<file path="config.mk">
export PLATFORM = asap7
export DESIGN_NAME = hough_sweep_ctrl
export DESIGN_NICKNAME = d
export VERILOG_FILES = /design/src/rtl/hough_sweep_ctrl.sv
export SDC_FILE = /design/constraint.sdc
export NUM_CORES = 1
export LEC_CHECK = 0
export BUFFER_PORTS_ARGS = -buffer_cell BUFx3_ASAP7_75t_R
export CAP_MARGIN = 20
export CORE_UTILIZATION = 49
export CORNER = TC
export CTS_CLUSTER_DIAMETER = 5
export DETAILED_ROUTE_END_ITERATION = 6
export PLACE_DENSITY = 0.7
export REMOVE_ABC_BUFFERS = 1
export SETUP_SLACK_MARGIN = 10.0
export SYNTH_ARGS = -nofsm -noshare
export SYNTH_HDL_FRONTEND = slang
export SYNTH_SLANG_ARGS = --single-unit
export TNS_END_PERCENT = 30
</file>
<file path="constraint.sdc">
# times in ps, capacitances in fF
create_clock -name Clk -period 955 [get_ports Clk]
set_input_delay 143.25 -clock Clk [delete_from_list [all_inputs] [get_ports Clk]]
set_output_delay 143.25 -clock Clk [all_outputs]
set_load 1 [all_outputs]
</file>
<file path="src/rtl/hough_sweep_ctrl.sv">
// hough_sweep_ctrl: sweeps line-stage m/c over a range, scores each candidate frame, keeps the best pair
module hough_sweep_ctrl #(
    parameter logic [7:0] M_MIN = 8'd0,
    parameter logic [7:0] M_MAX = 8'd7,
    parameter logic [7:0] C_MIN = 8'd0,
    parameter logic [7:0] C_MAX = 8'd15,
    parameter int SETTLE_FRAMES = 1,
    parameter int SCORE_W = 24
) (
    input  logic               Clk,
    input  logic               Reset,
    input  logic               Start,
    input  logic               Abort,
    input  logic [7:0]         PixelIn,
    input  logic               FrameIn,
    input  logic               LineIn,
    output logic [7:0]         M,
    output logic [7:0]         C,
    output logic               Busy,
    output logic               Done,
    output logic [7:0]         BestM,
    output logic [7:0]         BestC,
    output logic [SCORE_W-1:0] BestScore
);
    typedef enum logic [2:0] {IDLE, SETTLE, WAIT_SOF, ACCUM, UPDATE, DONE} state_t;
    localparam logic [3:0] SETTLE_LAST = 4'(SETTLE_FRAMES - 1);
    state_t state;
    logic frame_prev;
    logic [3:0] settle_cnt;
    logic [SCORE_W-1:0] score, score_sat;
    logic [SCORE_W:0] sum;
    logic sof, eof, valid, better, last;
    logic [7:0] win_m, win_c;
    always_comb begin
        sof = FrameIn & ~frame_prev;
        eof = ~FrameIn & frame_prev;
        valid = FrameIn & LineIn;
        sum = {1'b0, score} + (SCORE_W+1)'(PixelIn);
        score_sat = sum[SCORE_W] ? '1 : sum[SCORE_W-1:0];
        better = score > BestScore;
        win_m = better ? M : BestM;
        win_c = better ? C : BestC;
        last = (M == M_MAX) && (C == C_MAX);
    end
    always_ff @(posedge Clk) begin
        if (Reset) begin
            state <= IDLE;
            frame_prev <= 1'b0;
            settle_cnt <= '0;
            score <= '0;
            M <= M_MIN;
            C <= C_MIN;
            Busy <= 1'b0;
            Done <= 1'b0;
            BestM <= M_MIN;
            BestC <= C_MIN;
            BestScore <= '0;
        end else begin
            frame_prev <= FrameIn;
            Done <= 1'b0;
            if (state != IDLE && Abort) begin
                state <= IDLE;
                settle_cnt <= '0;
                score <= '0;
                M <= M_MIN;
                C <= C_MIN;
                Busy <= 1'b0;
                BestM <= M_MIN;
                BestC <= C_MIN;
                BestScore <= '0;
            end else begin
                case (state)
                    IDLE: if (Start) begin
                        M <= M_MIN;
                        C <= C_MIN;
                        BestM <= M_MIN;
                        BestC <= C_MIN;
                        BestScore <= '0;
                        settle_cnt <= '0;
                        Busy <= 1'b1;
                        state <= SETTLE;
                    end
                    // a partial frame in flight when m/c changed still closes with an EOF that counts
                    SETTLE: if (eof) begin
                        settle_cnt <= settle_cnt + 4'd1;
                        state <= settle_cnt == SETTLE_LAST ? WAIT_SOF : SETTLE;
                    end
                    WAIT_SOF: if (sof) begin
                        score <= valid ? SCORE_W'(PixelIn) : '0;
                        state <= ACCUM;
                    end
                    ACCUM: begin
                        if (valid) score <= score_sat;
                        if (eof) state <= UPDATE;
                    end
                    UPDATE: begin
                        if (better) begin
                            BestScore <= score;
                            BestM <= M;
                            BestC <= C;
                        end
                        if (last) begin
                            M <= win_m;
                            C <= win_c;
                            Busy <= 1'b0;
                            Done <= 1'b1;
                            state <= DONE;
                        end else begin
                            C <= C == C_MAX ? C_MIN : C + 8'd1;
                            M <= C == C_MAX ? M + 8'd1 : M;
                            settle_cnt <= '0;
                            state <= SETTLE;
                        end
                    end
                    DONE: state <= IDLE;
                    default: state <= IDLE;
                endcase
            end
        end
    end
endmodule

</file>
==> results of run 1 <==
[per-stage QoR]
| stage | util [%] | area (µm²) |
|---|---|---|
| 3_3_place_gp | 51.8 | 103 |
| 6_report | 53.0 | 105 |
| 2_1_floorplan | - | 92.9 |
| 3_5_place_dp | 51.9 | 103 |
| 4_1_cts | 53.0 | 105 |
| 5_1_grt | 53.0 | 105 |
[report_power, final]
group | switching (µW) | leakage, µW | total, µW | internal, µW
registers | 5.17 | 0.0197 | 121 | 116
logic | 60.9 | 0.0856 | 94.6 | 33.6
clock network | 41.8 | 0.00271 | 78.6 | 36.8
[cell usage after synthesis (6+ instances only)]
library cell / count
NAND2x1: 29
NOR2x1: 20
OR4x1: 37
AO32x1: 13
AO221x1: 12
AO31x2: 6
BUFx3: 6
AOI21x1: 35
OR2x2: 37
OA21x2: 40
BUFx2: 51
OR5x1: 6
AND4x1: 18
XNOR2x2: 16
OR3x1: 47
AO22x1: 9
XOR2x2: 9
OA211x2: 23
DFFHQNx1: 90
INVx1: 100
OAI21x1: 18
AOI22x1: 8
AO21x1: 90
AND3x1: 45
AND2x2: 34
[cells by family (layout without fill, tap and decap cells)]
logic type      after synthesis  count (layout)  synth area share [%]
xor+xnor                     25              25                  4.09
buf+inv                     167             196                  9.89
flops                        90              90                  26.8
simple gates                283             283                  26.8
fa+ha+maj                     5               5                 0.744
compound gates              272             272                  31.7
[sequential cells by signal (all words and copies together), names as in the netlist]
| signal | count |
|---|---|
| Done | 1 |
| BestM | 8 |
| state | 3 |
| M | 8 |
| Busy | 1 |
| frame_prev | 1 |
| score | 24 |
| C | 8 |
| BestC | 8 |
| settle_cnt | 4 |
| BestScore | 24 |
[cells in the final DEF, fill, tap and decap left out, drive strengths merged, types with 9 or more instances in the layout]
cell / instances
INV: 107
DFFHQN: 90
AO21: 90
BUF: 89
OR3: 47
AND3: 45
OA21: 40
OR2: 37
OR4: 37
AOI21: 35
AND2: 34
NAND2: 30
OA211: 23
NOR2: 20
AND4: 19
OAI21: 18
XNOR2: 16
AO32: 13
AO221: 12
AO22: 9
XOR2: 9
[worst max-delay path, cell delays in order, from the launching register on]
cell and delay, ps:
DFFHQNx1 79, INVx1 26, NAND2x1 17, FAx1 42, NOR2x1 22, OA221x2 37
OR4x1 45, AO221x1 62, OR3x1 83, NAND2x2 35, OA222x2 40, OA211x2 26
[cell type report]
class                      instances  area, µm²  area share [%]
multi-input combinational        585       62.1            59.2
sequential                        90       26.2            25.0
timing repair buffer              76       6.77            6.46
inverter                         104       4.61            4.40
tap                              104       3.03            2.89
clock buffer                      13       1.75            1.67
clock inverter                     3      0.321           0.306
[worst max-delay path by stage]
stage                                  to  slack, ps             startpoint
floorplan           score[2]$_SDFFE_PP0P_        417             PixelIn[1]
global placement    score[2]$_SDFFE_PP0P_        372             PixelIn[1]
detailed placement  score[2]$_SDFFE_PP0P_        371             PixelIn[1]
CTS                 score[2]$_SDFFE_PP0P_        431  score[0]$_SDFFE_PP0P_
global route        score[2]$_SDFFE_PP0P_        408  score[0]$_SDFFE_PP0P_
finish              score[2]$_SDFFE_PP0P_        425  score[0]$_SDFFE_PP0P_
[per-layer routing]
layer	routed length, µm	share of wire (%)	GRT usage [%]	up-vias
M4	192	8.8	2.42	52
M7	0	0	0	-
M3	1070	49	20.3	472
M5	39	1.8	1.71	0
M6	0	0	0	0
M2	872	40	24.0	4342
M1	-	-	-	3049
==> flow_summary.toml, run 1 <==
[sta]
hold_ws_ps = 65.8
slew_violations = 0
tns_ps = 0
relSlewSlack_pct = 26.3
finalWorstSetupSlack_ps = 425
finalCritPeriodShare_pct = 55.5
worst_slew_pin_slew_ps = 236
finalSetupViolations = 0
timing.final.hold_violations = 0
fin_worst_skew_ps = 5.83
fin_crit_ps = 530
rsz0062_at_grt = "false"
fmax_ghz = 1.89

[cells_and_area]
insertedDiodeCount = 0
fill_cells = 1065
area_growth_pct = 6.93
layout-drive-gt1-share_pct = 31.9
final_cells = 975
final_nets = 881

[detailed_routing]
avgRoutedWirePerCell_um = 2.23
wirelength_um = 2170
avgViaCountPerCell = 8.12
route.detailed.drc = 0
via_count = 7915
ant_nets = 0
drtIter0Drc = 239
drt_first_pass_iters = 4

[floorplanning]
die_w_um = 16.1
die_h_um = 16.1
ios = 72
start_util_pct = 49.5
coreArea_um2 = 198
num_rows = 52
die-area_um2 = 261

[cts]
cts_root_buffer = "BUFx4"
cts_sinks = 90
clkLatencyLatePin_ps = 69
postCtsSetupBuffers = 0
cts-buffers-inserted = 9
hold_buffers = 0
cts_max_level = 3
clk_pin_slew_ps = 29
cts_resized = 0
clock_tree.buffer_depth = 2
cts_tree = "done"

[grt]
first_global_vias = 6927
grt_max_degree = 44
grt_pass1_wl_um = 3430
overflow = 0
gr-usage-all-layers_pct = 10.0

[status]
status = "finished, final reports clean"

[yosys]
ys_async_sr_fraction_pct = 0
synth_top_area_cell = "DFFHQNx1"
synth_area_um2 = 98.0
synthFlopType = "DFFHQNx1"
syn_avg_cell_area_um2 = 0.116
ys_seq_area_share_pct = 26.8
synth.area.top_cells = "DFFHQNx1 27%, AO21x1 8.0%, INVx1 4.5%"
synthCells = 842
synth.distinct_cells = 42
yosysTopAreaCellShare_pct = 26.8
synth_seq_cells = 90
synth_warnings = 1

[critical_path]
cp_max_fo = 10
reg2reg_from = "score[0]$_SDFFE_PP0P_"
cp.arrival_ps = 586
critPathRequiredTime_ps = 1011
ff2ff_setup_slack_ps = 425
reg2reg_depth = 11
setup.worst_path.end_class = "flip-flop"
crit_type = "reg -> reg"
startpoint_type = "flip-flop"
r2r-end = "score[2]$_SDFFE_PP0P_"

[placement]
io_buffers = 71
dp_cells = 959
preCtsSetupSlack_ps = 371
gp_congestion = 0.573
post-dp-hpwl_um = 1510

[min_path]
hold_class = "reg -> reg"
min_from = "BestC[5]$_SDFFE_PP0P_"
hold_end = "C[5]$_SDFFE_PP0P_"
hold-path-cell-count = 2

[power_and_ir_drop]
peakVddDrop_v = 0.000984
p_total_uw = 294
power.leakage_uw = 0.108
cellPowerDensity_nw_per_um2 = 2800

[flow_run]
max_cap_violations = 0
Power figures use the tool's default switching activity.
==> run 2, diff against run 1 <==
Clock period 955 ps to 530 ps, I/O delays scaled along.
==> run 2 against run 1 <==
Net effect: sequential share of layout area shrank 0.13 points; combinational power grew 84%; first-iteration DRC count grew 1.3%; largest power group unchanged.
==> flow_summary.toml, run 2 (synthesis results as in run 1) <==
[status]
status = "finished, final reports clean"

[critical_path]
cp.arrival_ps = 518
max_stage_delay_ps = 83
crit_type = "reg -> reg"
crit_slowest_cell = "DFFHQNx1"
startpoint_type = "flip-flop"
crit_chain = "FAx1 > NOR2x1 > OA221x2 > OR4x1 > AO221x1 > OR3x1 > OR3x1 > OR3x1 > AOI21x1"
ff2ff_setup_slack_ps = 65
cp_max_fo = 10
critPathRequiredTime_ps = 584
crit_top_cell = "OR3x1"
cp_top_family = "simple AND/OR/NAND/NOR gates"
worst-path-buf-inv = 0
setup.worst_path.end_class = "flip-flop"

[detailed_routing]
wirelength_um = 2230
via_count = 7923
avgRoutedWirePerCell_um = 2.26
ant_nets = 0
avgViaCountPerCell = 8.04
drt_first_pass_iters = 4
drtIter0Drc = 242
route.detailed.drc = 0

[sta]
timing.final.hold_violations = 0
worst_slew_pin_slew_ps = 182
fmax_ghz = 2.15
relSlewSlack_pct = 43.1
slew_violations = 0
tns_ps = 0
rsz0062_at_grt = "false"
fin_crit_ps = 465
finalCritPeriodShare_pct = 87.7
finalSetupViolations = 0
fin_worst_skew_ps = 5.63

[power_and_ir_drop]
power.leakage_uw = 0.109
peakVddDrop_v = 0.00172
cellPowerDensity_nw_per_um2 = 4970
p_total_uw = 523

[floorplanning]
die_h_um = 16.1
die-area_um2 = 261
die_w_um = 16.1
num_rows = 52
ios = 72
start_util_pct = 49.5
coreArea_um2 = 198

[cts]
clkLatencyLatePin_ps = 69
cts_max_level = 3
clock_tree.buffer_depth = 2
hold_buffers = 0
cts-buffers-inserted = 9
cts_sinks = 90
clk_pin_slew_ps = 28
cts_tree = "done"
cts_resized = 0
postCtsSetupBuffers = 0
cts_root_buffer = "BUFx4"

[placement]
gp_congestion = 0.565
post-dp-hpwl_um = 1570
io_buffers = 71

[grt]
grt_pass1_wl_um = 3500
first_global_vias = 7051
overflow = 0
grt_max_degree = 42
gr-usage-all-layers_pct = 10.2

[cells_and_area]
largestRegisters = "BestScore: 24 flops, score: 24 flops"
final_nets = 891
insertedDiodeCount = 0
layout_commonest_cell = "INVx1"
area_growth_pct = 7.48
final_cell_mix = "100 x INVx1, 90 x DFFHQNx1, 89 x AO21x1"
fill_cells = 1089
layout-drive-gt1-share_pct = 32.7

[flow_run]
max_cap_violations = 0

[min_path]
hold_class = "in -> reg"
## run 2: worst paths after layout
path                          from                     end  depth (start not counted)
min reg2reg  BestC[6]$_SDFFE_PP0P_       C[6]$_SDFFE_PP0P_                          2
max reg2reg  score[1]$_SDFFE_PP0P_  score[23]$_SDFFE_PP0P_                          9
min                          Reset   frame_prev$_SDFF_PP0_                          3
max          score[1]$_SDFFE_PP0P_  score[23]$_SDFFE_PP0P_                          9
## run 2: final cells by class
| cell class | count | area (µm²) | share of cell area, % |
|---|---|---|---|
| multi-input combinational | 585 | 62.1 | 58.9 |
| tap | 104 | 3.03 | 2.88 |
| inverter | 104 | 4.61 | 4.37 |
| timing repair buffer | 86 | 7.52 | 7.14 |
| sequential | 90 | 26.2 | 24.9 |
| clock buffer | 11 | 1.43 | 1.36 |
| clock inverter | 5 | 0.423 | 0.401 |
## run 2: per-layer routing
metal	GRT usage [%]	up-vias	routed length, µm
M7	0	-	0
M3	20.7	476	1090
M4	2.36	58	203
M2	24.2	4320	884
M1	-	3069	-
M6	0	0	0
M5	1.98	0	45
## run 2: stage by stage
stage / worst slack (ps) / instance area (µm²) / std cells / hold WS [ps] / util [%]
CTS: 71.4 / 105 / 985 / 31.1 / 53.2
global placement: 52.6 / 103 / 969 / 66.8 / 52.3
detailed placement: 49.9 / 103 / 969 / 66.1 / 52.3
finish: 65.1 / 105 / 985 / 33.4 / 53.2
global route: 51.2 / 105 / 985 / 30.2 / 53.2
floorplan: 45.1 / 92.9 / 779 / 62.7 / -
## run 2: worst reg2reg max path: stages (launching register included)
cell      delay [ps]
DFFHQNx1          83
FAx1              59
NOR2x1            22
OA221x2           37
OR4x1             46
AO221x1           64
OR3x1             54
OR3x1             40
OR3x1             34
AOI21x1           13
## run 2: where the power goes
part	leakage (µW)	switching, µW	total, µW	internal [µW]
registers	0.0197	9.24	217	208
clock network	0.00234	75.5	131	56.0
logic	0.0872	111	174	63.1
total	0.109	196	523	327
==> run 3, diff against run 2 <==
Clock period 530 ps to 480 ps, I/O delays scaled along.
==> run 3 against run 2 <==
Net effect: utilization is 0.78 points higher; sequential share of layout area fell by 0.36 points; clock-buffer cell count increased by 3; highest routed layer unchanged.
==> flow_summary.toml, run 3 (synthesis results as in run 1) <==
[status]
status = "finished, final reports clean"

[sta]
tns_ps = 0
slew_violations = 0
fin_worst_skew_ps = 5.17
fin_crit_ps = 439
finalCritPeriodShare_pct = 91.4
finalWorstSetupSlack_ps = 41.2
fmax_ghz = 2.28
relSlewSlack_pct = 41.6
rsz0062_at_grt = "false"
finalSetupViolations = 0
timing.final.hold_violations = 0
worst_slew_pin_slew_ps = 187

[cts]
cts_resized = 0
cts_root_buffer = "BUFx4"
clkLatencyLatePin_ps = 68
clk_pin_slew_ps = 29
cts_max_level = 3
cts-buffers-inserted = 9
postCtsSetupBuffers = 0
cts_sinks = 90
hold_buffers = 0
clock_tree.buffer_depth = 2
cts_tree = "done"

[power_and_ir_drop]
cellPowerDensity_nw_per_um2 = 5880
peakVddDrop_v = 0.00223
power.leakage_uw = 0.112

[cells_and_area]
layout-drive-gt1-share_pct = 33.2
multi_input_area_um2 = 62.1
final_nets = 898
fill_cells = 1115
insertedDiodeCount = 0
layout_commonest_cell = "INVx1"
final_area_um2 = 107
final_cell_mix = "100 x INVx1, 92 x BUFx3, 90 x DFFHQNx1"
area_growth_pct = 9.06
largestRegisters = "BestScore: 24 flops, score: 24 flops"
regArea_um2 = 26.2
final_core_util_pct = 54.0

[grt]
grt_use_m3_pct = 20.9
grt_use_m2_pct = 24.2
gr-usage-all-layers_pct = 10.2
grtUsagem4_pct = 2.33
overflow = 0
first_global_vias = 7220
grt.busiest_layer = "M2"
grt_max_degree = 46
grt_pass1_wl_um = 3520

[critical_path]
critPathRequiredTime_ps = 534
reg2reg_from = "score[0]$_SDFFE_PP0P_"
cp_max_fo = 7
cp_top_family = "simple AND/OR/NAND/NOR gates"
cp.arrival_ps = 493
worst-path-buf-inv = 1
crit_top_cell = "OR3x1"
ff2ff_setup_slack_ps = 41
setup.worst_path.end_class = "flip-flop"
crit_chain = "INVx1 > NAND2x1 > FAx1 > NOR2x1 > OA221x2 > OR4x1 > AO221x1 > OR3x1 > OR3x1 > OR3x1 > AOI21x1"
startpoint_type = "flip-flop"
max_stage_delay_ps = 58
crit_slowest_cell = "DFFHQNx1"
reg2reg_depth = 11
crit_type = "reg -> reg"
r2r-end = "score[23]$_SDFFE_PP0P_"

[placement]
io_buffers = 71
gp_congestion = 0.571
preCtsSetupSlack_ps = 24.3
post-dp-hpwl_um = 1600
dpl-instance-area_um2 = 104

[min_path]
hold_end = "frame_prev$_SDFF_PP0_"
min_from = "Reset"
hold_class = "in -> reg"
hold-path-cell-count = 3

[detailed_routing]
route.detailed.drc = 0
via_count = 7877
ant_nets = 0
drtIter0Drc = 171
drt_first_pass_iters = 4
wirelength_um = 2200
avgViaCountPerCell = 7.94
avgRoutedWirePerCell_um = 2.22

[floorplanning]
start_util_pct = 49.5
die_w_um = 16.1
die_h_um = 16.1
num_rows = 52
ios = 72
die-area_um2 = 261
coreArea_um2 = 198

[flow_run]
max_cap_violations = 0
==> run 3: worst max-delay path by stage <==
stage | from | to | slack (ps) | cells after the start
floorplan | score[0]$_SDFFE_PP0P_ | score[2]$_SDFFE_PP0P_ | -5 | 11
global placement | PixelIn[1] | score[2]$_SDFFE_PP0P_ | 26 | 11
detailed placement | PixelIn[1] | score[2]$_SDFFE_PP0P_ | 24 | 11
CTS | score[0]$_SDFFE_PP0P_ | score[23]$_SDFFE_PP0P_ | 46 | 11
global route | score[0]$_SDFFE_PP0P_ | score[23]$_SDFFE_PP0P_ | 25 | 11
finish | score[0]$_SDFFE_PP0P_ | score[23]$_SDFFE_PP0P_ | 41 | 11
==> run 3: power by group <==
| group | leakage, µW | switching (µW) | internal (µW) |
|---|---|---|---|
| logic | 0.0886 | 123 | 71.7 |
| clock network | 0.00387 | 84.1 | 110 |
| registers | 0.0197 | 9.24 | 230 |
| total | 0.112 | 217 | 412 |
==> run 3: layer usage <==
layer | vias up | routed length, µm
M1 | 3083 | -
M6 | 0 | 0
M3 | 487 | 1070
M5 | 0 | 49
M2 | 4246 | 884
M4 | 61 | 197
M7 | - | 0
==> run 3: layout make-up <==
type / instances / area share [%]
timing repair buffer: 93 / 7.67
clock inverter: 2 / 0.164
sequential: 90 / 24.6
clock buffer: 14 / 2.39
multi-input combinational: 585 / 58.1
inverter: 104 / 4.31
tap: 104 / 2.84
==> run 3: tightest hold or removal path, cell delays in order <==
cell and delay, ps:
BUFx3 14, INVx1 6, AND2x2 17
==> run 3: through the flow <==
step / cells / power, µW / hold WS (ps)
after floorplan: 779 / 396 / 62.7
after global placement: 976 / 442 / 66.7
after detailed placement: 976 / 443 / 66.2
after CTS: 992 / 629 / 23.0
after global routing: 992 / 645 / 21.2
final: 992 / 629 / 25.2
